**config.mk**
```make
export PLATFORM = asap7
export DESIGN_NAME = rc4_core_scheduler
export DESIGN_NICKNAME = d
export VERILOG_FILES = /design/src/rtl/rc4_core_scheduler.sv
export SDC_FILE = /design/constraint.sdc
export NUM_CORES = 1
export LEC_CHECK = 0
export CORE_AREA = 1.5 1.5 18.8 19
export CORNER = TC
export CTS_CLUSTER_SIZE = 12
export DETAILED_ROUTE_END_ITERATION = 8
export DIE_AREA = 0 0 20.3 20.5
export DONT_BUFFER_PORTS = 1
export PLACE_DENSITY = 0.38
export SLEW_MARGIN = 20
export SYNTH_ARGS = -nofsm -noshare
export SYNTH_HDL_FRONTEND = slang
export SYNTH_SLANG_ARGS = --single-unit
```
**constraint.sdc**
```tcl
# times in ps, capacitances in fF
create_clock -name clk -period 270 [get_ports clk]
set_input_delay 13.5 -clock clk [delete_from_list [all_inputs] [get_ports clk]]
set_output_delay 13.5 -clock clk [all_outputs]
set_load 2 [all_outputs]
```
**src/rtl/rc4_core_scheduler.sv**
```systemverilog
// Hands candidate keys from a shared keyspace counter to a bank of RC4 cores.
// It tracks which cores are busy, stops all cores on a verified key and reports when the keyspace is used up.
module rc4_core_scheduler #(
  parameter int               NUM_CORES = 2,
  parameter int               KEY_W     = 22,
  parameter logic [KEY_W-1:0] KEY_BASE  = 22'h000000,
  parameter logic [KEY_W-1:0] KEY_MAX   = 22'h3FFFFF
) (
  input  logic                       clk,
  input  logic                       reset,
  input  logic                       start,
  input  logic [NUM_CORES-1:0]       core_done,
  input  logic [NUM_CORES-1:0]       core_valid,
  output logic [NUM_CORES-1:0]       core_start,
  output logic [NUM_CORES*KEY_W-1:0] core_key,
  output logic                       core_abort,
  output logic [KEY_W-1:0]           cur_key,
  output logic                       found,
  output logic [KEY_W-1:0]           found_key,
  output logic                       exhausted,
  output logic                       busy
);

  typedef enum logic [2:0] {
    ST_IDLE      = 3'd0,
    ST_RUN       = 3'd1,
    ST_DRAIN     = 3'd2,
    ST_FOUND     = 3'd3,
    ST_EXHAUSTED = 3'd4
  } state_t;

  state_t                     state_r, state_s;
  logic [NUM_CORES-1:0]       busy_vec_r, busy_vec_s;
  logic [NUM_CORES-1:0]       done_s, match_s, win_s, disp_s;
  logic [KEY_W-1:0]           win_key_s;
  logic [NUM_CORES-1:0]       core_start_r;
  logic [NUM_CORES*KEY_W-1:0] core_key_r;
  logic                       core_abort_r, found_r, exhausted_r, busy_r;
  logic [KEY_W-1:0]           cur_key_r, found_key_r;

  // One-hot of the lowest set bit; it is used both for idle-core selection and for match priority.
  function automatic logic [NUM_CORES-1:0] lowest_one(input logic [NUM_CORES-1:0] v);
    logic [NUM_CORES-1:0] r;
    logic                 seen;
    r    = '0;
    seen = 1'b0;
    for (int i = 0; i < NUM_CORES; i++) begin
      r[i] = v[i] & ~seen;
      seen = seen | v[i];
    end
    return r;
  endfunction

  // Next-state, dispatch selection and busy-vector update.
  always_comb begin
    done_s    = core_done & busy_vec_r;
    match_s   = done_s & core_valid;
    win_s     = lowest_one(match_s);
    win_key_s = '0;
    disp_s    = '0;
    state_s   = state_r;
    for (int i = 0; i < NUM_CORES; i++) begin
      win_key_s = win_key_s | (core_key_r[i*KEY_W +: KEY_W] & {KEY_W{win_s[i]}});
    end
    case (state_r)
      ST_IDLE: begin
        if (start) begin
          state_s = ST_RUN;
        end else begin
          state_s = ST_IDLE;
        end
      end
      ST_RUN: begin
        if (|match_s) begin
          state_s = ST_FOUND;
        end else begin
          // Cores finishing at this edge are not yet eligible for another key.
          disp_s = lowest_one(~busy_vec_r);
          if ((|disp_s) && (cur_key_r == KEY_MAX)) begin
            state_s = ST_DRAIN;
          end else begin
            state_s = ST_RUN;
          end
        end
      end
      ST_DRAIN: begin
        if (|match_s) begin
          state_s = ST_FOUND;
        end else if (busy_vec_r == '0) begin
          state_s = ST_EXHAUSTED;
        end else begin
          state_s = ST_DRAIN;
        end
      end
      ST_FOUND:     state_s = ST_FOUND;
      ST_EXHAUSTED: state_s = ST_EXHAUSTED;
      default:      state_s = ST_IDLE;
    endcase
    if (|match_s) begin
      busy_vec_s = '0;
    end else begin
      busy_vec_s = (busy_vec_r & ~done_s) | disp_s;
    end
  end

  // State, keyspace counter and registered outputs.
  always_ff @(posedge clk) begin
    if (reset) begin
      state_r      <= ST_IDLE;
      busy_vec_r   <= '0;
      core_start_r <= '0;
      core_key_r   <= '0;
      core_abort_r <= 1'b0;
      cur_key_r    <= KEY_BASE;
      found_r      <= 1'b0;
      found_key_r  <= '0;
      exhausted_r  <= 1'b0;
      busy_r       <= 1'b0;
    end else begin
      state_r      <= state_s;
      busy_vec_r   <= busy_vec_s;
      core_start_r <= disp_s;
      core_abort_r <= |match_s;
      found_r      <= found_r | (|match_s);
      exhausted_r  <= (state_s == ST_EXHAUSTED);
      busy_r       <= (state_s == ST_RUN) || (state_s == ST_DRAIN);
      if (|match_s) begin
        found_key_r <= win_key_s;
      end
      // Saturate at KEY_MAX so the counter never wraps or goes past the end.
      if ((|disp_s) && (cur_key_r != KEY_MAX)) begin
        cur_key_r <= cur_key_r + KEY_W'(1);
      end
      for (int i = 0; i < NUM_CORES; i++) begin
        if (disp_s[i]) begin
          core_key_r[i*KEY_W +: KEY_W] <= cur_key_r;
        end
      end
    end
  end

  assign core_start = core_start_r;
  assign core_key   = core_key_r;
  assign core_abort = core_abort_r;
  assign cur_key    = cur_key_r;
  assign found      = found_r;
  assign found_key  = found_key_r;
  assign exhausted  = exhausted_r;
  assign busy       = busy_r;

endmodule
```
**asap7_excerpts/config.mk**
```make
# From asap7/config.mk (excerpt)
# The design's config.mk overrides what is set with ?=.
export DONT_USE_CELLS          = *x1p*_ASAP7* *xp*_ASAP7*
export DONT_USE_CELLS          += SDF* ICG*
export PLACE_DENSITY ?= 0.60
export MIN_ROUTING_LAYER       ?= M2
export MIN_CLK_ROUTING_LAYER   ?= M4
export MAX_ROUTING_LAYER       ?= M7
```
**asap7_excerpts/tech.lef**
```lef
# From asap7/lef/asap7_tech_1x_201209.lef (excerpt)
LAYER M2
  TYPE ROUTING ;
  DIRECTION HORIZONTAL ;
  WIDTH 0.018 ;
  PITCH 0.045 0.036 ;
END M2
LAYER M3
  TYPE ROUTING ;
  DIRECTION VERTICAL ;
  PITCH 0.036 ;
  WIDTH 0.018 ;
END M3
LAYER M4
  TYPE ROUTING ;
  DIRECTION HORIZONTAL ;
  PITCH 0.048 ;
  WIDTH 0.024 ;
END M4
LAYER M5
  TYPE ROUTING ;
  DIRECTION VERTICAL ;
  PITCH 0.048 ;
  WIDTH 0.024 ;
END M5
LAYER M6
  TYPE ROUTING ;
  DIRECTION HORIZONTAL ;
  PITCH 0.064 ;
  WIDTH 0.032 ;
END M6
LAYER M7
  TYPE ROUTING ;
  DIRECTION VERTICAL ;
  PITCH 0.064 ;
  WIDTH 0.032 ;
  TYPE ROUTING ;
  DIRECTION VERTICAL ;
END M7
# From asap7/lef/asap7sc7p5t_28_R_1x_220121a.lef (excerpt)
SITE asap7sc7p5t
  CLASS CORE ;
  SIZE 0.054 BY 0.270 ;
END asap7sc7p5t
```
**asap7_excerpts/setRC.tcl**
```tcl
# From asap7/setRC.tcl (excerpt)
# Resistance in kohm and capacitance in fF, per um of wire. Final timing uses extracted values instead.
set_layer_rc -layer M2 -resistance 4.62311E-02 -capacitance 1.84542E-01
set_layer_rc -layer M3 -resistance 3.63251E-02 -capacitance 1.53955E-01
set_layer_rc -layer M4 -resistance 2.03083E-02 -capacitance 1.89434E-01
set_layer_rc -layer M5 -resistance 1.93005E-02 -capacitance 1.71593E-01
set_layer_rc -layer M6 -resistance 1.18619E-02 -capacitance 1.76146E-01
set_layer_rc -layer M7 -resistance 1.25311E-02 -capacitance 1.47030E-01
set_wire_rc -signal -resistance 3.23151E-02 -capacitance 1.73323E-01
set_wire_rc -clock -resistance 5.13971E-02 -capacitance 1.44549E-01
```
**asap7_excerpts/cells.lib**
```liberty
/* Excerpt of the cell library that the flow read, with its values unchanged. It holds, for a
   selection of cell families, the type with the most instances after synthesis of the first run.
   Some cells of the worst setup path after layout of the first run are included. Delay tables are
   given for some arcs of that path, cut to the rows and columns near its slews and loads. The other
   tables are samples, cut to their first index points. Units and nominal conditions, the same in
   each file, are given once. Everything else is left out. */
/* asap7/lib/NLDM/asap7sc7p5t_INVBUF_RVT_TT_nldm_220122.lib.gz */
library (asap7sc7p5t_INVBUF_RVT_TT_nldm_211120) {
  delay_model : table_lookup;
  capacitive_load_unit (1,ff);
  leakage_power_unit : "1pW";
  time_unit : "1ps";
  voltage_unit : "1V";
  nom_temperature : 25;
  nom_voltage : 0.7;
  operating_conditions (PVT_0P7V_25C) {
    process : 1;
    temperature : 25;
    voltage : 0.7;
  }
  lu_table_template (delay_template_7x7_x1) {
    variable_1 : input_net_transition;
    variable_2 : total_output_net_capacitance;
  }
  cell (BUFx6f_ASAP7_75t_R) {
    area : 0.1458;
    pin (Y) {
      direction : output;
      function : "A";
      timing () {
        related_pin : "A";
        timing_sense : positive_unate;
        timing_type : combinational;
        cell_rise (delay_template_7x7_x1) {
          index_1 ("20, 40");
          index_2 ("2.88, 5.76, 11.52");
          values ( \
            "19.7255, 22.1322, 26.3731", \
            "24.7103, 27.1907, 31.4782" \
          );
        }
      }
    }
    pin (A) {
      direction : input;
      capacitance : 1.20287;
    }
  }
  cell (INVx1_ASAP7_75t_R) {
    area : 0.04374;
    leakage_power () {
      value : 51.1588;
    }
    pin (Y) {
      direction : output;
      function : "!A";
    }
    pin (A) {
      direction : input;
      capacitance : 0.619928;
    }
  }
}
/* asap7/lib/NLDM/asap7sc7p5t_OA_RVT_TT_nldm_211120.lib.gz */
library (asap7sc7p5t_OA_RVT_TT_nldm_211120) {
  power_lut_template (power_template_7x7_x1) {
    variable_1 : input_transition_time;
    variable_2 : total_output_net_capacitance;
  }
  cell (OA211x2_ASAP7_75t_R) {
    area : 0.11664;
    leakage_power () {
      value : 158.446;
    }
    pin (Y) {
      direction : output;
      function : "(A1 * B * C) + (A2 * B * C)";
      internal_power () {
        related_pin : "C";
        when : "(!A1 * A2 * B)";
        rise_power (power_template_7x7_x1) {
          index_1 ("5, 10");
          index_2 ("1.44, 2.88");
          values ( \
            "0.182451, 0.188444", \
            "0.18054, 0.186668" \
          );
        }
      }
    }
    pin (A1) {
      direction : input;
      capacitance : 0.488092;
    }
    pin (A2) {
      direction : input;
      capacitance : 0.516908;
    }
    pin (B) {
      direction : input;
      capacitance : 0.393812;
    }
    pin (C) {
      direction : input;
      capacitance : 0.404454;
    }
  }
}
/* asap7/lib/NLDM/asap7sc7p5t_SEQ_RVT_TT_nldm_220123.lib */
library (asap7sc7p5t_SEQ_RVT_TT_nldm_220123) {
  lu_table_template (delay_template_7x7) {
    variable_1 : input_net_transition;
    variable_2 : total_output_net_capacitance;
  }
  power_lut_template (passive_power_template_7x1) {
    variable_1 : input_transition_time;
  }
  cell (DFFHQNx1_ASAP7_75t_R) {
    area : 0.2916;
    leakage_power () {
      value : 229.737;
    }
    pin (QN) {
      direction : output;
      function : "IQN";
      timing () {
        related_pin : "CLK";
        timing_sense : non_unate;
        timing_type : rising_edge;
        cell_fall (delay_template_7x7) {
          index_1 ("10, 20, 40");
          index_2 ("0.72, 1.44");
          values ( \
            "47.1353, 52.3665", \
            "50.4067, 55.6394", \
            "56.0443, 61.2689" \
          );
        }
      }
    }
    pin (CLK) {
      direction : input;
      capacitance : 0.474736;
      internal_power () {
        when : "(!D * !QN)";
        fall_power (passive_power_template_7x1) {
          index_1 ("5, 10");
          values ( \
            "0.573837, 0.570405" \
          );
        }
      }
    }
    pin (D) {
      direction : input;
      capacitance : 0.558822;
    }
    ff (IQN,IQNN) {
      clocked_on : "CLK";
      next_state : "!D";
    }
  }
}
/* asap7/lib/NLDM/asap7sc7p5t_SIMPLE_RVT_TT_nldm_211120.lib.gz */
library (asap7sc7p5t_SIMPLE_RVT_TT_nldm_211120) {
  lu_table_template (delay_template_7x7_x1) {
    variable_1 : input_net_transition;
    variable_2 : total_output_net_capacitance;
  }
  cell (AND3x2_ASAP7_75t_R) {
    area : 0.10206;
    pin (Y) {
      direction : output;
      function : "(A * B * C)";
      timing () {
        related_pin : "B";
        timing_sense : positive_unate;
        timing_type : combinational;
        cell_rise (delay_template_7x7_x1) {
          index_1 ("10, 20, 40");
          index_2 ("1.44, 2.88, 5.76");
          values ( \
            "29.0595, 33.2905, 40.3121", \
            "31.3807, 35.5937, 42.6091", \
            "35.785, 40.0174, 47.0362" \
          );
        }
      }
    }
    pin (A) {
      direction : input;
      capacitance : 0.590458;
    }
    pin (B) {
      direction : input;
      capacitance : 0.550805;
    }
    pin (C) {
      direction : input;
      capacitance : 0.584114;
    }
  }
  cell (NOR2x1_ASAP7_75t_R) {
    area : 0.08748;
    pin (Y) {
      direction : output;
      function : "(!A * !B)";
      timing () {
        related_pin : "B";
        timing_sense : negative_unate;
        timing_type : combinational;
        cell_rise (delay_template_7x7_x1) {
          index_1 ("20, 40");
          index_2 ("1.44, 2.88");
          values ( \
            "15.8252, 21.623", \
            "20.4139, 27.8606" \
          );
        }
      }
    }
    pin (A) {
      direction : input;
      capacitance : 1.00136;
    }
    pin (B) {
      direction : input;
      capacitance : 1.01718;
    }
  }
  cell (OR5x1_ASAP7_75t_R) {
    area : 0.11664;
    pin (Y) {
      direction : output;
      function : "(A) + (B) + (C) + (D) + (E)";
      timing () {
        related_pin : "E";
        timing_sense : positive_unate;
        timing_type : combinational;
        cell_fall (delay_template_7x7_x1) {
          index_1 ("20, 40");
          index_2 ("0.72, 1.44, 2.88, 5.76");
          values ( \
            "48.4148, 52.9409, 60.2208, 72.0801", \
            "51.6454, 56.1852, 63.4548, 75.3126" \
          );
        }
      }
    }
    pin (A) {
      direction : input;
      capacitance : 0.516661;
    }
    pin (B) {
      direction : input;
      capacitance : 0.469667;
    }
    pin (C) {
      direction : input;
      capacitance : 0.468006;
    }
    pin (D) {
      direction : input;
      capacitance : 0.468636;
    }
    pin (E) {
      direction : input;
      capacitance : 0.505944;
    }
  }
}
```
# [The excerpt's cells in the synthesized netlist of the first run]
[synth_cells_by_type] cell_type="INVx1" count=104 total_area_um2=4.549
[synth_cells_by_type] cell_type="DFFHQNx1" count=98 total_area_um2=28.577
[synth_cells_by_type] cell_type="OA211x2" count=69 total_area_um2=8.048
[synth_cells_by_type] cell_type="NOR2x1" count=12 total_area_um2=1.050
[synth_cells_by_type] cell_type="AND3x2" count=6 total_area_um2=0.612
[synth_cells_by_type] cell_type="BUFx6f" count=3 total_area_um2=0.437
[synth_cells_by_type] cell_type="OR5x1" count=3 total_area_um2=0.350
[synth_cells_by_type] cell_type="types not in the excerpt (27)" count=256 total_area_um2=24.407
[synth_cells_by_type] cell_type="total" count=551 total_area_um2=68.030

# [Slew, load and delay along the final worst setup path of the first run]
# Loads are pin plus wire capacitance. Wire resistance can move a delay away from a plain table lookup.
[layout_launch] kind="register to register" launch_clock_arrival_ps=67.4
[layout_path_arcs] cell_type="DFFHQNx1" arc="CLK to QN" edge_in_out="rise to fall" wire_delay_in_ps=0.0 input_transition_ps=30.5 output_load_fF=1.35 cell_delay_ps=57.9 t_out_ps=125.4
[layout_path_arcs] cell_type="OR5x1" arc="E to Y" edge_in_out="fall to fall" wire_delay_in_ps=0.1 input_transition_ps=24.1 output_load_fF=1.57 cell_delay_ps=54.2 t_out_ps=179.6
[layout_path_arcs] cell_type="OR5x1" arc="A to Y" edge_in_out="fall to fall" wire_delay_in_ps=0.2 input_transition_ps=22.7 output_load_fF=2.59 cell_delay_ps=50.5 t_out_ps=230.4
[layout_path_arcs] cell_type="NOR2x1" arc="B to Y" edge_in_out="fall to rise" wire_delay_in_ps=0.3 input_transition_ps=30.4 output_load_fF=2.03 cell_delay_ps=20.9 t_out_ps=251.6
[layout_path_arcs] cell_type="BUFx6f" arc="A to Y" edge_in_out="rise to rise" wire_delay_in_ps=0.1 input_transition_ps=26.9 output_load_fF=7.26 cell_delay_ps=24.6 t_out_ps=276.3
[layout_path_arcs] cell_type="OR4x2" arc="B to Y" edge_in_out="rise to rise" wire_delay_in_ps=1.1 input_transition_ps=16.2 output_load_fF=1.76 cell_delay_ps=20.5 t_out_ps=297.9
[layout_path_arcs] cell_type="AND3x2" arc="B to Y" edge_in_out="rise to rise" wire_delay_in_ps=0.1 input_transition_ps=12.2 output_load_fF=0.64 cell_delay_ps=27.2 t_out_ps=325.2
[layout_path_end] t_arrival_ps=325.2 required_time_ps=325.3 setup_slack_ps=0.1

==> out/results.ini, run 1 <==
[final_layout]
antenna_cells=0
final_cell_mix=INVx1 (102), DFFHQNx1 (98), OA211x2 (69), NAND2x1 (53), BUFx3 (49)
fin_area_sq_um=78.7
syn2layout_area_growth_pct=15.7
finalNetCount=613
utilization_pct=26.4
layout_commonest_cell=INVx1
fill_cells=1338
drive_above_1_share_pct=38.5

[timing]
setup_violations=0
rsz0062_at_grt=yes
final_max_slew_viol_count=0
clock.fmax_ghz=3.70
worst_slew_pin_slew_ps=79.0
clock_skew_ps=5.75
fin_crit_sh_pct=100
hold_violations=0
min_period_ps=270
relSlewSlack_pct=75.3

[synth]
synth_comb_area_leader=simple AND/OR/NAND/NOR gates
synth_top_area_share_pct=42.0
synth_adder_area_share_pct=0.193
async_flop_share_pct=0
synth-seq-cells=98
netlist_instances=551
synthFlopType=DFFHQNx1
synth_xor_area_share_pct=0.236
synth-simple-area-share_pct=24.0
synth_top_area_cell=DFFHQNx1
syn_area_sq_um=68.0
syn_area_per_cell_sq_um=0.123
synth_area_leaders=DFFHQNx1 (42%), OA211x2 (12%), NAND2x1 (6.8%)
syn_nets=558
synth_compound_area_share_pct=22.2
ys_types=34
seq_area_frac_synth_pct=42.0
synth-warning-count=1

[floorplan]
io_pins=101
row_count=64
coreArea_sq_um=299
die_h_um=20.5
initial_core_util_pct=22.8
die_w_um=20.3
dieArea_sq_um=416

[critical_path]
cp-end-kind=flip-flop
cp_top_family=simple AND/OR/NAND/NOR gates
path_cells=OR5x1, OR5x1, NOR2x1, BUFx6f, OR4x2, AND3x2
critPathMostFrequentCell=OR5x1
slowest_delay_ps=58
crit_arrival_ps=325
start_kind=flip-flop
worstSetupPathType=reg -> reg
r2r.worst_path.cells=6
crit_cells=6
cp_slowest_cell=DFFHQNx1
required_ps=325
critPathBufInv=1
path_max_fanout=9

[global_route]
m4_usage_pct=2.20
grt_pass1_vias=4500
use_m3_pct=10.8
grt_max_degree=31
busiest_layer=M2
grt_use_m2_pct=13.0
grt.overflow.total=0
grt_pass1_wl_mm=2.81
grt.total_usage_pct=5.65

[drt]
dr_wl_m3_um=902
wl_mm=1.96
avgViaCountPerCell=6.87
ant_nets=0
drt-pass1-iter-count=4
m2Wirelength_um=824
detail_route.iter0.violations=144
wire_per_inst_um=2.65
dr_wl_m4_um=153
drc=0
dr_total_vias=5080

[power]
p_sw_uw=259
p_leak_nw=79.2
combPwrFrac_pct=18.1
seq_power_share_pct=53.6
ir_drop_mv=2.07
swShare_pct=29.2
power_density_nw_per_um2=11300
pwr-share-clk_pct=28.3
cell_internal_pwr_uw=627

[hold_path]
hold_class=in -> reg
hold_depth=3

[cts]
htreeDepth=3
cts_num_sinks=98
clkSlewWorstSetupHoldPaths_ps=30
clk_path_buf_depth=2
clk_latency_ps=69
root_buffer=BUFx4
cts_buffers=9
cts_tree=done

[placement]
portBuffers=0
post_dp_cell_area_sq_um=74.2
gp_congestion=0.551
dp_hpwl_mm=1.45

[outcome]
status=complete, no violations

[flow_run]
cap_violations=0

what timing repair did:
| item | 4_1_cts | 5_1_grt |
|---|---|---|
| hold buffers | 23 | 0 |
| setup buffers | 3 | 4 |
| hold endpoints to repair | 23 | 0 |
| gates resized for setup | 2 | 6 |
| pin swaps | 4 | 8 |
| cloned | 0 | 0 |
| setup endpoints to repair | 10 | 44 |
worst min-delay path, stage by stage:
cell and delay, ps:
BUFx2 14, BUFx2 37, AOI221x1 21
through the flow:
| stage | setup WS, ps | setup TNS [ps] | instances | hold WS (ps) | power [mW] |
|---|---|---|---|---|---|
| floorplan | -22.6 | -199 | 551 | 25.3 | 0.620 |
| global placement | -3.08 | -5.29 | 693 | 13.6 | 0.647 |
| detailed placement | -2.06 | -5.11 | 693 | 14.2 | 0.648 |
| CTS | -6.43 | -25.0 | 735 | 2.13 | 0.891 |
| global route | -9.81 | -89.4 | 739 | 2.73 | 0.914 |
| finish | 0.0696 | 0 | 739 | 5.44 | 0.886 |
logic make-up (layout without fill, tap and decap cells):
kind of cell    after synthesis  count (layout)
compound gates              128             128
xor+xnor                      1               1
fa+ha+maj                     1               1
buf+inv                     145             205
flops                        98              98
simple gates                178             178
cells in the mapped netlist (all sizes together), types with 6 or more instances:
cell	count
OR3	30
NOR2	12
BUF	40
OA21	29
OA211	69
AND3	45
OR2	6
AO21	12
INV	105
DFFHQN	98
AND2	6
OR4	11
NAND2	53
power groups by stage:
stage	clock network, mW	registers (mW)	logic, mW
final	0.251	0.475	0.160
after global routing	0.268	0.476	0.170
after CTS	0.256	0.475	0.160
after detailed placement	0	0.494	0.153
after global placement	0	0.494	0.153
after floorplan	0	0.494	0.126
flip-flops by register name (all words and copies together), names as in the netlist:
register and cells:
busy 1, busy_vec_r 2, core_abort 1, core_key 44
core_start 2, cur_key 22, found 1, found_key 22
state_r 3
final timing paths:
kind	end	slack [ps]	from
max	cur_key[1]$_SDFFE_PP0P_	0.07	cur_key[8]$_SDFFE_PP0P_
min	cur_key[7]$_SDFFE_PP0P_	5	reset
max reg2reg	cur_key[1]$_SDFFE_PP0P_	0.07	cur_key[8]$_SDFFE_PP0P_
min reg2reg	found$_SDFF_PP0_	72	found$_SDFF_PP0_
per-layer routing:
layer  vias up  share of wire (%)
M1        1967                  -
M2        2762                 42
M3         268                 46
M4          83                7.8
M5           0                3.9
M6           0                  0
M7           -                  0
cell type report:
class | instances | area (sq um) | share of cell area, %
multi-input cells | 308 | 32.4 | 41.1
well taps | 128 | 3.73 | 4.74
flip-flops and latches | 98 | 28.6 | 36.3
repair buffers | 84 | 7.71 | 9.80
inverters | 105 | 4.64 | 5.89
clock inverters | 3 | 0.248 | 0.315
clock buffers | 13 | 1.43 | 1.81
No activity file was read; power rests on OpenSTA's default activity.
==> inputs of run 2 (changes only) <==
- ABC_CLOCK_PERIOD_IN_PS: unset -> 330
- CAP_MARGIN: unset -> 25
- PLACE_DENSITY: 0.38 -> 0.36
- clock period: 270 -> 330 ps (I/O delays scaled with it)
==> out/results.ini, run 2 (synthesis gave the netlist of run 1 again) <==
[outcome]
status=complete, no violations

[critical_path]
start_kind=flip-flop
crit_arrival_ps=369
cp_top_family=simple AND/OR/NAND/NOR gates
worstSetupPathType=reg -> reg
slowest_delay_ps=64
timing.rr.start=cur_key[12]$_SDFFE_PP0P_
reg2reg_slack_ps=17
path_cells=OR5x1, OR5x1, NOR2x1, OR4x2, AND3x2
required_ps=386
reg2reg_to=cur_key[1]$_SDFFE_PP0P_
crit_start=cur_key[12]$_SDFFE_PP0P_
cp_slowest_cell=DFFHQNx1
path_max_fanout=12
cp-end-kind=flip-flop
critPathBufInv=0
r2r.worst_path.cells=5
critPathMostFrequentCell=OR5x1

[power]
cell_internal_pwr_uw=543
p_sw_uw=217
pwr-share-clk_pct=32.5
ir_drop_mv=1.48
p_leak_nw=70.9
power_density_nw_per_um2=10200
combPwrFrac_pct=16.3
swShare_pct=28.5
seq_power_share_pct=51.2

[global_route]
grt.overflow.total=0
grt_max_degree=38
grt.total_usage_pct=5.63
grt_pass1_vias=4305
grt_pass1_wl_mm=2.79

[drt]
drc=0
detail_route.iter0.violations=125
dr_total_vias=4904
ant_nets=0
wire_per_inst_um=2.76
drt-pass1-iter-count=4
wl_mm=1.93
avgViaCountPerCell=7.03

[final_layout]
syn2layout_area_growth_pct=9.62
antenna_cells=0
layout_commonest_cell=INVx1
largest_reg_flops=44
multi_input_area_sq_um=31.7
fin_cells=698
regArea_sq_um=28.6
final_cell_mix=INVx1 (103), DFFHQNx1 (98), OA211x2 (69), NAND2x1 (53), AND3x1 (39)
fin_area_sq_um=74.6
finalNetCount=572
fill_cells=1358
drive_above_1_share_pct=33.0

[cts]
cts_buffers=9
root_buffer=BUFx4
clkSlewWorstSetupHoldPaths_ps=31
cts_tree=done
clk_latency_ps=70
htreeDepth=3
postCtsSetupRepairBufs=0
clk_path_buf_depth=2
cts_num_sinks=98

[timing]
clock_skew_ps=5.69
finalSetupTns_ps=0
fin_crit_sh_pct=94.7
clock.fmax_ghz=3.20
relSlewSlack_pct=61.4
setup_violations=0
rsz0062_at_grt=no
holdWs_ps=1.25
hold_violations=0
min_period_ps=313
worst_slew_pin_slew_ps=124
final_max_slew_viol_count=0

[floorplan]
initial_core_util_pct=22.8
row_count=64
io_pins=101
die_w_um=20.3
die_h_um=20.5
dieArea_sq_um=416
coreArea_sq_um=299

[flow_run]
cap_violations=0

[hold_path]
hold_depth=3
hold_class=in -> reg
min_to=core_abort$_SDFF_PP0_
hold_start=reset

[placement]
post_dp_cell_area_sq_um=71.5
portBuffers=0
gp_congestion=0.531
dp_hpwl_mm=1.43
dp.cells=670

==> run 2: cell count changes in the layout (fill, tap and decap cells not counted), sizes merged <==
| cell | previous run | this run |
|---|---|---|
| BUF | 97 | 56 |
==> run 2: how the worst max path moves through the flow <==
stage	depth (start not counted)	slack, ps	end
6_report	5	17	cur_key[1]$_SDFFE_PP0P_
5_1_grt	5	8	cur_key[1]$_SDFFE_PP0P_
4_1_cts	5	16	cur_key[1]$_SDFFE_PP0P_
3_5_place_dp	5	17	cur_key[12]$_SDFFE_PP0P_
3_3_place_gp	5	20	cur_key[12]$_SDFFE_PP0P_
2_1_floorplan	6	31	cur_key[1]$_SDFFE_PP0P_
==> run 2: cell type report <==
| type | count | area share [%] |
|---|---|---|
| inverters | 105 | 6.20 |
| clock inverters | 3 | 0.391 |
| clock buffers | 13 | 2.52 |
| multi-input cells | 308 | 42.5 |
| repair buffers | 43 | 5.04 |
| flip-flops and latches | 98 | 38.3 |
| well taps | 128 | 5.00 |
==> run 2: routing by layer <==
layer / up-vias / track usage, % / wire length (um)
M1: 1885 / - / -
M6: 0 / 0 / 0
M2: 2673 / 13.0 / 825
M7: - / 0 / 0
M5: 0 / 2.21 / 91
M3: 268 / 10.1 / 840
M4: 78 / 2.38 / 167
==> run 2: power by group through the flow <==
stage,sequential [mW],clock (mW),combinational [mW]
after floorplan,0.404,0,0.102
after global placement,0.405,0,0.122
after detailed placement,0.405,0,0.122
after CTS,0.389,0.250,0.126
after global routing,0.390,0.261,0.132
final,0.389,0.247,0.123
==> run 2: timing repair <==
action,in CTS,in global routing
hold buffers,12,0
gates resized for setup,0,0
hold endpoints to repair,24,0
==> run 2: through the flow <==
step	power, mW	setup WS (ps)	util (%)
6_report	0.760	17.4	25.0
5_1_grt	0.783	8.43	25.0
4_1_cts	0.766	15.9	25.0
3_5_place_dp	0.527	17.1	24.0
3_3_place_gp	0.527	19.9	24.0
2_1_floorplan	0.506	30.9	-
==> run 2: worst reg2reg max path, stage by stage (launching register included) <==
cell and delay, ps:
DFFHQNx1 64, OR5x1 62, OR5x1 55, NOR2x1 50
OR4x2 40, AND3x2 28
==> inputs of run 3 (changes only) <==
- CTS_BUF_LIST: unset -> BUFx4_ASAP7_75t_R
==> out/results.ini, run 3 (synthesis gave the netlist of run 1 again) <==
[outcome]
status=complete, no violations

[floorplan]
io_pins=101
die_h_um=20.5
row_count=64
coreArea_sq_um=299
initial_core_util_pct=22.8
die_w_um=20.3
dieArea_sq_um=416

[timing]
relSlewSlack_pct=60.4
worst_slew_pin_slew_ps=127
clock_skew_ps=5.11
clock.fmax_ghz=3.19
holdWs_ps=1.87
hold_violations=0
finalSetupTns_ps=0
min_period_ps=313
setup_violations=0
final_max_slew_viol_count=0
fin_crit_sh_pct=94.9
rsz0062_at_grt=no

[power]
p_leak_nw=69.7
ir_drop_mv=1.45
power_density_nw_per_um2=9510
power_uw=702

[cts]
clk_latency_ps=70
cts_tree=done
clkSlewWorstSetupHoldPaths_ps=32
cts_buffers=9
htreeDepth=3
clk_path_buf_depth=2
root_buffer=BUFx4
cts_num_sinks=98

[critical_path]
crit_start=cur_key[12]$_SDFFE_PP0P_
crit_arrival_ps=369
start_kind=flip-flop
path_max_fanout=12
slowest_delay_ps=64
timing.rr.start=cur_key[12]$_SDFFE_PP0P_
path_cells=OR5x1, OR5x1, NOR2x1, OR4x2, AND3x2
cp_slowest_cell=DFFHQNx1
worstSetupPathType=reg -> reg
cp-end-kind=flip-flop
required_ps=386
critPathMostFrequentCell=OR5x1
r2r.worst_path.cells=5

[hold_path]
hold_start=reset
hold_class=in -> reg
hold_depth=3

[drt]
ant_nets=0
dr_wl_m3_um=839
wl_mm=1.93
drt-pass1-iter-count=4
m2Wirelength_um=826
drc=0
routed.top_layer=M5
avgViaCountPerCell=7.06
dr_total_vias=4928
dr_wl_m4_um=168
detail_route.iter0.violations=104
wire_per_inst_um=2.76

[final_layout]
finalNetCount=572
final_cell_mix=INVx1 (103), DFFHQNx1 (98), OA211x2 (69), NAND2x1 (53), AND3x1 (39)
largest_reg_flops=44
layout_commonest_cell=INVx1
drive_above_1_share_pct=33.0
regArea_sq_um=28.6
multi_input_area_sq_um=31.7
utilization_pct=24.7
antenna_cells=0
fill_cells=1363
fin_area_sq_um=73.9
syn2layout_area_growth_pct=8.59

[global_route]
grt_pass1_vias=4312
grt_pass1_wl_mm=2.78
grt.overflow.total=0
grt.total_usage_pct=5.62
grt_max_degree=38

[placement]
portBuffers=0
dp_hpwl_mm=1.43
post_dp_cell_area_sq_um=71.5
gp_congestion=0.531

[flow_run]
cap_violations=0

## run 3: metrics by stage
step	std cells	worst slack [ps]
global placement	670	19.9
finish	698	16.7
floorplan	551	30.9
global route	698	7.59
detailed placement	670	17.1
CTS	698	16.0
## run 3: area by class of cell
cell class              instances  share of cell area [%]
well taps                     128                    5.05
flip-flops and latches         98                    38.7
multi-input cells             308                    42.9
clock buffers                   9                    1.24
clock inverters                 7                   0.750
inverters                     105                    6.26
repair buffers                 43                    5.09
## run 3: worst paths after layout
check,to,slack (ps)
worst min register to register,cur_key[2]$_SDFFE_PP0P_,71
worst max register to register,cur_key[1]$_SDFFE_PP0P_,17
worst max-delay path,cur_key[1]$_SDFFE_PP0P_,17
worst min-delay path,core_abort$_SDFF_PP0_,2
## run 3: power breakdown
part / leakage (nW) / switching, mW / internal, mW
Clock: 1.69 / 0.131 / 0.0587
Combinational: 46.3 / 0.0762 / 0.0475
Sequential: 21.6 / 0.00940 / 0.380
Total: 69.7 / 0.216 / 0.486
## run 3: worst max-delay path: cells and delay by family (launching register included)
family           cells  cell delay (ps)
flip-flops           1               64
AND/OR/NAND/NOR      5              233
## run 3: routing by layer
metal  GRT usage [%]  vias to the layer above
M1                 -                     1885
M2              13.0                     2693
M3              10.1                      270
M4              2.38                       80
M5              2.18                        0
M6                 0                        0
M7                 0                        -
## run 3: timing repair
action                                 CTS  global route
gates resized for setup                  0             0
hold buffers                            12             0
setup buffers                            0             0
setup endpoints to repair                0             0
endpoints found under the hold margin   24             0
